==> src/rtl/registro_pkg.sv <==
// rtl/registro_pkg.sv - shared widths and opcodes for the register file
package registro_pkg;

  localparam int REG_DATA_W = 8;
  localparam int REG_ADDR_W = 3;

  typedef logic [1:0] op_t;

  localparam op_t OP_HOLD = 2'b00;
  localparam op_t OP_LOAD = 2'b01;
  localparam op_t OP_COPY = 2'b10;
  localparam op_t OP_CLR  = 2'b11;

endpackage

==> src/rtl/registro_read_mux.sv <==
// rtl/registro_read_mux.sv - combinational N:1 register read mux over a flattened register array
module registro_read_mux
  import registro_pkg::*;
#(
  parameter int DATA_W = REG_DATA_W,
  parameter int ADDR_W = REG_ADDR_W
) (
  input  logic [(2**ADDR_W)*DATA_W-1:0] data,
  input  logic [ADDR_W-1:0]             sel,
  output logic [DATA_W-1:0]             y
);

  always_comb begin
    y = '0;
    for (int i = 0; i < 2**ADDR_W; i++) begin
      if (sel == ADDR_W'(i)) y = data[i*DATA_W +: DATA_W];
    end
  end

endmodule

==> src/rtl/registro_de_datos.sv <==
// rtl/registro_de_datos.sv - eight-entry register file, one write port, two combinational read ports
module registro_de_datos
  import registro_pkg::*;
#(
  parameter int DATA_W = REG_DATA_W,
  parameter int ADDR_W = REG_ADDR_W
) (
  input  logic              i_Timming,
  input  logic              i_Rst,
  input  logic [DATA_W-1:0] i_Datos,
  input  logic [1:0]        i_Lectura_escritura,
  input  logic [ADDR_W-1:0] i_Seleccion_registro_escritura,
  input  logic [ADDR_W-1:0] i_Seleccion_registro_lectura,
  input  logic [ADDR_W-1:0] i_Control_RX,
  input  logic [ADDR_W-1:0] i_Control_RY,
  output logic [DATA_W-1:0] o_RX,
  output logic [DATA_W-1:0] o_RY
);

  localparam int N_REGS = 2**ADDR_W;

  logic [DATA_W-1:0]        regs [N_REGS];
  logic [N_REGS*DATA_W-1:0] regs_flat;

  // Copy reads the pre-edge source, so rsel == wsel naturally leaves the register as is.
  always_ff @(posedge i_Timming) begin
    if (i_Rst) begin
      for (int i = 0; i < N_REGS; i++) regs[i] <= '0;
    end else begin
      case (op_t'(i_Lectura_escritura))
        OP_LOAD: regs[i_Seleccion_registro_escritura] <= i_Datos;
        OP_COPY: regs[i_Seleccion_registro_escritura] <= regs[i_Seleccion_registro_lectura];
        OP_CLR:  regs[i_Seleccion_registro_escritura] <= '0;
        default: ;
      endcase
    end
  end

  for (genvar g = 0; g < N_REGS; g++) begin : g_flat
    assign regs_flat[g*DATA_W +: DATA_W] = regs[g];
  end

  registro_read_mux #(.DATA_W(DATA_W), .ADDR_W(ADDR_W)) u_mux_rx (
    .data (regs_flat),
    .sel  (i_Control_RX),
    .y    (o_RX)
  );

  registro_read_mux #(.DATA_W(DATA_W), .ADDR_W(ADDR_W)) u_mux_ry (
    .data (regs_flat),
    .sel  (i_Control_RY),
    .y    (o_RY)
  );

endmodule

==> config.mk <==
export PLATFORM = ihp-sg13g2
export DESIGN_NAME = registro_de_datos
export DESIGN_NICKNAME = d
export VERILOG_FILES = /design/src/rtl/registro_pkg.sv /design/src/rtl/registro_read_mux.sv /design/src/rtl/registro_de_datos.sv
export SDC_FILE = /design/constraint.sdc
export NUM_CORES = 1
export LEC_CHECK = 0
export BUFFER_PORTS_ARGS = -buffer_cell sg13g2_buf_1
export CAP_MARGIN = 40
export CORE_MARGIN = 24
export CORE_UTILIZATION = 60
export DETAILED_ROUTE_END_ITERATION = 7
export PLACE_DENSITY = 0.84
export SLEW_MARGIN = 20
export SYNTH_ARGS = -nofsm -noshare
export SYNTH_HDL_FRONTEND = slang
export SYNTH_HIERARCHICAL = 1
export SYNTH_SLANG_ARGS = --single-unit
export TNS_END_PERCENT = 100
==> constraint.sdc <==
create_clock -name i_Timming -period 1.59 [get_ports i_Timming]
set_input_delay 0.0795 -clock i_Timming [delete_from_list [all_inputs] [get_ports i_Timming]]
set_output_delay 0.0795 -clock i_Timming [all_outputs]
set_load 0.1 [all_outputs]
==> metrics, run 1 <==
IO Pins 40; sw frac 20.3%; Final Wtd Congestion 0.522; GRT Metal3 Usage 14.1%; Worst setup EP type output port; cts repair resizes 0; Placeable Area around 16000 um2; setup TNS 0 ns; CP max FO 8; startpoint types primary input; nets@finish around 750; remaining antenna violation count 0; measured slew at the worst slew-check pin about 0.43 ns; vias per cell between 6 and 7; utilization after layout between 60% and 70%; DRC violations left 0; Final Hold Fails 0; Ys Warns 5; top cells by area, synth dfrbpq_1 (31%), mux2_1 (15%), nand3_1 (9.6%), mux4_1 (9.0%), nand2b_1 (8.9%); Switching Power between 0.8 and 0.9 mW; Worst Skew approximately 0.0053 ns; 1st-iter DRT viols 320; initial core utilization a little over three fifths; fillers 753; Syn Area/Cell around 17 um2; die width about 180 um; Leak between 400 and 500 nW; vias in the first global route 4735; clock tree from TritonCTS done; CP required between 1.5 and 2 ns; fmax 777 MHz; Yosys reg bits 64; share of post-route cells with drive strength above 1 ~8.0%; grt Metal2 use between 20% and 30%; Synth cell types 25; Clk Latency, worst-skew pair around 0.34 ns; final setup fails 0; Final Max Tran Viols 0; Clk pin slew, worst setup/hold paths 0.03 ns; Post-Syn Instances 600; Combinational Power Share roughly 14%; Min-Delay Path Class primary input to register; Synth top area share 31.0%; n_taps 0; Pint approximately 3.2 mW; clock root buffer master buf_4; Seq pwr share 55.9%; register area share after synthesis 31.0%; maximum VDD drop approximately 13 mV; Most Crowded Layer GR Metal2; ys flop type dfrbpq_1; Metal4 usage 0.345%; number of max-cap violations 0; Max Buffers Root-to-Sink 2; TritonCTS Buffers 17; register bank with the most flops regs; die area between 30000 and 40000 um2; drt wl/cell around 30 um; diode count 0; routed wire length approximately 21000 um; max FFs per register 64; gr usage total 9.23%; Die H around 180 um; # port buffers 39; WP data arrival 1.21 ns; Final HPWL DP 16200 um; critical setup path kind primary input to output port; relative max-transition margin approximately 83%; biggest regs regs (64); R2R cell count 4; Final period util between 80% and 90%; vias post-DR 4924; CTS HTree Levels 4; num rows 33; Tmin final between 1 and 1.5 ns; first-pass GRT wire length 33000 um; antenna violations before repair 0; max-fanout violation count 1; Area growth syn-to-layout 5.66%; Syn Std Cell Area around 10000 um2; RSZ-0062 raised after global routing no; Hold Path Stages 4; failing checks fanout limit; cell area power density between 300 and 400 nW/um2; Clk pwr share 30.1%; clock sinks 64; # hold bufs at CTS 0; Post-CTS Setup Inserts 0; run status complete, but fails checks; gr ovfl total 0; cell taking the most area after synthesis dfrbpq_1; drt pass-1 iters 4; largest net degree at the start of global routing 17
## area by class of cell
cell class	count	area, um2	share of cell area, %
Inverter	3	16.3	0.153
Sequential cell	64	3140	29.3
Tie cell	64	464	4.34
Clock buffer	17	392	3.66
Timing Repair Buffer	109	934	8.73
Multi-Input combinational cell	464	5760	53.8
## placed cells by master (no fill, tap or decap), drive strengths merged
master    n
nand2b   99
nor2      6
nand3   107
nand2    41
mux4     24
inv       3
dfrbpq   64
mux2     86
o21ai    66
and2      5
or2       1
nor4      8
tiehi    64
a22oi     4
a221oi    4
nand4     5
nor2b     8
buf     126
## power groups by stage
stage               Clock (mW)  Combinational (mW)  Sequential (mW)
finish                    1.22               0.570             2.27
global route              1.31               0.608             2.28
CTS                       1.24               0.562             2.27
detailed placement           0               0.559             2.29
global placement             0               0.542             2.29
floorplan                    0               0.507             2.28
## layer usage
layer | wire [um] | share of wire (%)
Metal3 | 9270 | 44
Metal5 | 16 | 0.076
Metal4 | 1540 | 7.3
Metal2 | 10300 | 49
## critical path, stage by stage
cell,delay (ns)
buf_1,0.26
buf_4,0.27
mux4_1,0.28
mux2_1,0.16
buf_4,0.16
## cells in the mapped netlist (5+ instances only)
library cell and n:
buf_4 14, nand3_1 107, nor2b_1 6, and2_1 5, nand2b_1 99, buf_16 7, buf_8 19, nor4_2 8
o21ai_1 66, dfrbpq_1 64, nand4_1 5, buf_2 21, mux4_1 24, mux2_1 84, buf_1 7, nand2_1 41
## stage by stage
| stage | worst slack [ns] | std cells | area, um2 | total power, mW | hold WS, ns |
|---|---|---|---|---|---|
| final | 0.302 | 721 | 10700 | 4.07 | 0.0565 |
| after global routing | 0.272 | 721 | 10700 | 4.20 | 0.0583 |
| after CTS | 0.322 | 721 | 10700 | 4.08 | 0.0410 |
| after detailed placement | 0.192 | 704 | 10300 | 2.85 | 0.398 |
| after global placement | 0.240 | 704 | 10300 | 2.83 | 0.383 |
| after floorplan | 0.255 | 663 | 10600 | 2.79 | 0.326 |
## logic make-up after synthesis
kind of cell | after synthesis | synth area share [%]
compound gates | 74 | 6.91
buf+inv | 71 | 12.1
flops | 64 | 31.0
mux | 110 | 24.5
other cells | 1 | 0.0717
simple gates | 280 | 25.5
## worst paths after layout
kind	slack, ns	endpoint	startpoint
max	0.30	o_RX[2]	i_Control_RX[2]
min	0.06	regs[0][0]	i_Lectura_escritura[0]
max reg2reg	0.54	regs[4][1]	regs[6][1]
min reg2reg	0.42	regs[4][5]	regs[4][5]
Power figures use the tool's default switching activity.
==> inputs of run 2 (changes only) <==
--- a/config.mk
+++ b/config.mk
@@ -8,9 +8,9 @@
 export BUFFER_PORTS_ARGS = -buffer_cell sg13g2_buf_1
 export CAP_MARGIN = 40
 export CORE_MARGIN = 24
-export CORE_UTILIZATION = 60
+export CORE_UTILIZATION = 56
 export DETAILED_ROUTE_END_ITERATION = 7
-export PLACE_DENSITY = 0.84
+export PLACE_DENSITY = 0.82
 export SLEW_MARGIN = 20
 export SYNTH_ARGS = -nofsm -noshare
 export SYNTH_HDL_FRONTEND = slang
==> constraint.sdc (replaced) <==
create_clock -name i_Timming -period 1.15 [get_ports i_Timming]
set_input_delay 0.0575 -clock i_Timming [delete_from_list [all_inputs] [get_ports i_Timming]]
set_output_delay 0.0575 -clock i_Timming [all_outputs]
set_load 0.1 [all_outputs]
==> metrics, run 2 (synthesized netlist as in run 1, its figures left out) <==
area of the multi-input gates about 5800 um2; Seq pwr share 53.8%; overall power approximately 5.9 mW; clock sinks between 60 and 70; Leak ~450 nW; utilization after layout between 60% and 70%; TritonCTS Buffers 17; number of max-cap violations 0; Final HPWL DP between 15000 and 20000 um; Clk pwr share a little under a third; WP data arrival 1.04 ns; startpoint types register; Min-Delay Path Class primary input to register; Clk pin slew, worst setup/hold paths approximately 0.030 ns; run status complete, but fails checks; gr ovfl total 0; Metal3 WL post-DR roughly 9000 um; Metal2 WL roughly 11000 um; FF/Latch Area between 3000 and 4000 um2; CP required 1.09 ns; diode count 0; r2r setup slk 0.10 ns; # port buffers 39; largest net degree at the start of global routing 17; die width about 180 um; critical setup path kind register to output port; clock root buffer master buf_4; RR Startpoint regs[4][0]; Pint about 4.7 mW; routed wire length ~22000 um; Worst Skew ~0.0053 ns; Area growth syn-to-layout 10.7%; share of post-route cells with drive strength above 1 12.1%; measured slew at the worst slew-check pin roughly 0.39 ns; Hold Path Origin i_Seleccion_registro_escritura[0]; remaining antenna violation count 0; Switching Power 1.19 mW; drt wl/cell between 20 and 30 um; num rows 34; max-fanout violation count 1; IO Pins 40; RSZ-0062 raised after global routing yes; Final Hold Fails 0; sw frac 20.3%; fmax between 900 and 1000 MHz; most common cell after layout, fill and taps aside nand3_1; most frequent cells in the layout nand3_1 (107), buf_1 (102), nand2b_1 (99); Die H about 180 um; drt pass-1 iters 4; Final Worst Setup Slack 0.0524 ns; max FFs per register 64; fillers 832; Hold Path Stages 4; biggest regs regs (64); relative max-transition margin between 80% and 90%; Clk Latency, worst-skew pair between 0.3 and 0.4 ns; Final Wtd Congestion ~0.50; Tmin final 1.10 ns; Combinational Power Share approximately 14%; register bank with the most flops regs; clock tree from TritonCTS done; vias per cell about 6.7; vias in the first global route 4826; first-pass GRT wire length about 33000 um; vias post-DR approximately 5.0k; Final Max Tran Viols 0; CTS HTree Levels 4; failing checks fanout limit; dpl ws -0.0568 ns; Worst setup EP type output port; Max Buffers Root-to-Sink 2; Hold EP regs[0][4]; maximum VDD drop about 9.5 mV; R2R cell count 4; DRC violations left 0; n_taps 0; reg-to-reg endpoint regs[2][0]; gr usage total under 10%; cell area power density between 500 and 600 nW/um2; initial core utilization a little under 60%; antenna violations before repair 0; Final period util 95.4%; Metal4 wire len roughly 1800 um; Placeable Area between 15000 and 20000 um2; nets@finish roughly 770; die area about 33000 um2; final setup fails 0; 1st-iter DRT viols 435; CP max FO 4
[run 2: changes by cell type in the layout (fill, tap and decap cells not counted), sizes merged]
cell and delta:
buf +32
[run 2: worst max path at each step]
stage / start / endpoint
finish: regs[5][3] / o_RX[3]
global route: regs[1][1] / o_RY[1]
CTS: regs[6][1] / o_RX[1]
detailed placement: i_Seleccion_registro_lectura[2] / regs[4][7]
global placement: i_Rst / regs[3][0]
floorplan: i_Control_RX[1] / o_RX[1]
[run 2: area by class of cell]
cell class	instances	area share, %
tie cells	64	4.14
repair buffers	127	11.6
clock buffers	31	4.40
flip-flops and latches	64	28.2
inverters	3	0.146
multi-input cells	464	51.5
[run 2: timing repair]
item                                   4_1_cts  5_1_grt
setup buffers                                0        8
endpoints found under the hold margin        0        0
resized for setup                            0       18
setup endpoints to repair                    0        7
hold buffers                                 0        0
[run 2: layer usage]
layer	vias up	track usage [%]	part of all wire, %
Metal5	-	0	0
Metal4	0	0.482	8.3
Metal3	313	13.3	43
Metal2	2257	22.4	49
Metal1	2443	-	-
[run 2: critical path, stage by stage (launching register included)]
cell and delay, ns:
dfrbpq_1 0.21, mux4_1 0.21, mux2_2 0.16, buf_8 0.12
[run 2: metrics by stage]
stage / instance area [um2] / instances / TNS (ns) / hold WS [ns]
after floorplan: 10600 / 663 / -0.294 / 0.304
after global placement: 10600 / 714 / 0 / 0.356
after detailed placement: 10600 / 714 / -0.376 / 0.372
after CTS: 11100 / 745 / 0 / 0.0218
after global routing: 11200 / 753 / -0.0462 / 0.0207
final: 11200 / 753 / 0 / 0.0292
[run 2: power groups by stage]
stage               logic (mW)  clock network (mW)  registers (mW)
finish                   0.843                1.86            3.15
global route             0.899                2.00            3.15
CTS                      0.821                1.88            3.14
detailed placement       0.818                   0            3.17
global placement         0.797                   0            3.17
floorplan                0.706                   0            3.15
==> inputs of run 3 (changes only) <==
--- a/config.mk
+++ b/config.mk
@@ -8,9 +8,10 @@
 export BUFFER_PORTS_ARGS = -buffer_cell sg13g2_buf_1
 export CAP_MARGIN = 40
 export CORE_MARGIN = 24
-export CORE_UTILIZATION = 56
+export CORE_UTILIZATION = 60
 export DETAILED_ROUTE_END_ITERATION = 7
-export PLACE_DENSITY = 0.82
+export GPL_TIMING_DRIVEN = 0
+export PLACE_DENSITY = 0.84
 export SLEW_MARGIN = 20
 export SYNTH_ARGS = -nofsm -noshare
 export SYNTH_HDL_FRONTEND = slang
==> constraint.sdc (replaced) <==
create_clock -name i_Timming -period 1.07 [get_ports i_Timming]
set_input_delay 0.0535 -clock i_Timming [delete_from_list [all_inputs] [get_ports i_Timming]]
set_output_delay 0.0535 -clock i_Timming [all_outputs]
set_load 0.1 [all_outputs]
==> metrics, run 3 (synthesized netlist as in run 1, its figures left out) <==
Clk Latency, worst-skew pair between 0.3 and 0.4 ns; most frequent cells in the layout nand3_1 (107), nand2b_1 (99), mux2_1 (82); CP max FO 3; WP data arrival around 1.1 ns; measured slew at the worst slew-check pin approximately 0.36 ns; area of the multi-input gates between 5000 and 6000 um2; R2R cell count 6; worst hold slack around 0.065 ns; max-fanout violation count 1; register bank with the most flops regs; routed wire length ~29000 um; FF/Latch Area roughly 3200 um2; overall power around 6.4 mW; gr ovfl total 0; Most Crowded Layer GR Metal2; vias per cell approximately 7; DRC violations left 0; TritonCTS Buffers 17; Final Wtd Congestion about 0.55; failing checks fanout limit, setup timing; Final Hold Fails 0; first-pass GRT wire length 41300 um; Die H 178 um; 1st-iter DRT viols 558; diode count 0; biggest regs regs (64); Metal3 WL post-DR around 12000 um; Clk pin slew, worst setup/hold paths approximately 0.030 ns; cell area power density between 500 and 600 nW/um2; CP max stage cell dfrbpq_2; cell area after placement ~11000 um2; remaining antenna violation count 0; critical setup path kind register to output port; n_taps 0; Min-Delay Path Class primary input to register; number of max-cap violations 0; Worst Skew ~0.019 ns; drt pass-1 iters 4; drt wl/cell ~37 um; cell area after layout around 12000 um2; Leak between 300 and 400 nW; gr usage total about an eighth; final setup fails 7; max FFs per register 64; GRT Metal3 Usage a little under a fifth; nets@finish 809; clock root buffer master buf_4; startpoint types register; Final period util 103%; Metal2 WL ~13000 um; setup TNS -0.109 ns; initial core utilization a little over three fifths; die area between 30000 and 40000 um2; antenna violations before repair 0; clock tree from TritonCTS done; Final Max Tran Viols 0; vias in the first global route 5237; die width roughly 180 um; share of post-route cells with drive strength above 1 24.0%; DP Cell Count ~730; Metal4 usage 2.01%; # port buffers 29; Placeable Area around 16000 um2; num rows 33; relative max-transition margin between 80% and 90%; RSZ-0062 raised after global routing yes; vias post-DR 5508; Hold Path Stages 5; grt Metal2 use between 20% and 30%; IO Pins 40; CTS HTree Levels 4; maximum VDD drop roughly 12 mV; delay of the slowest cell on the worst path 0.19 ns; Final HPWL DP 20200 um; crit path cell chain mux2_1, a22oi_1, nand4_1, buf_8; Worst setup EP type output port; dpl ws -0.999 ns; Max Buffers Root-to-Sink 2; CP required a little over 1 ns; Metal4 wire len about 3400 um; clock sinks 64; final cell count without fillers around 780; run status complete, but fails checks; Hold Path Origin i_Rst; fillers approximately 670; Area growth syn-to-layout 20.9%; fmax ~900 MHz; largest net degree at the start of global routing 17; utilization after layout between 70 and 80%; # hold bufs at CTS 0; Tmin final 1.11 ns; RR Startpoint regs[2][2]; most common cell after layout, fill and taps aside nand3_1; Final Worst Setup Slack -0.0352 ns; reg-to-reg endpoint regs[2][2]; Hold EP regs[5][2]; r2r setup slk approximately 0.090 ns
[run 3: cell types whose count changed in the layout (fill, tap and decap cells not counted)]
cell      delta
buf_2       +14
buf_8       +19
buf_1       -29
dfrbpq_2    +39
mux2_2       -1
buf_4       +19
dfrbpq_1    -39
buf_16       +7
mux2_1       +1
[run 3: critical path, delay by kind of cell, from the launching register on]
kind / cells / cell delay (ns)
AO/OA/AOI/OAI: 1 / 0.09
buffers and inverters: 1 / 0.15
flip-flops: 1 / 0.19
multiplexers: 1 / 0.13
AND/OR/NAND/NOR: 1 / 0.15
[run 3: power breakdown]
group	internal (mW)	total [mW]	switching (mW)
clock	1.13	1.85	0.726
combinational	0.532	1.13	0.595
sequential	3.35	3.39	0.0445
total	5.01	6.37	1.37
[run 3: worst max-delay path by stage]
stage | endpoint | slack [ns] | cells after the start | startpoint
CTS | o_RY[1] | -0.06 | 4 | regs[5][1]
global route | o_RX[2] | -0.09 | 3 | regs[2][2]
finish | o_RY[1] | -0.04 | 4 | regs[5][1]
floorplan | o_RX[1] | -0.21 | 4 | i_Control_RX[0]
global placement | regs[3][6] | -0.02 | 7 | i_Seleccion_registro_escritura[0]
detailed placement | regs[2][2] | -1.0 | 12 | i_Rst
[run 3: area by class of cell]
| cell class | count | area share [%] |
|---|---|---|
| Clock buffer | 17 | 3.20 |
| Inverter | 3 | 0.133 |
| Buffer | 68 | 9.89 |
| Tie cell | 64 | 3.79 |
| Sequential cell | 64 | 26.4 |
| Timing Repair Buffer | 103 | 9.41 |
| Multi-Input combinational cell | 464 | 47.1 |
[run 3: what timing repair did]
action,in CTS,in global routing
resized for setup,111,30
endpoints found under the hold margin,0,0
setup buffers,7,26
cloned,0,0
setup endpoints to repair,78,34
pin swaps,3,4
[run 3: routing by layer]
metal   vias to the layer above  part of all wire [%]
Metal2                     2498                    45
Metal4                       35                    12
Metal3                      455                    42
Metal1                     2520                     -
Metal5                        -                   1.4
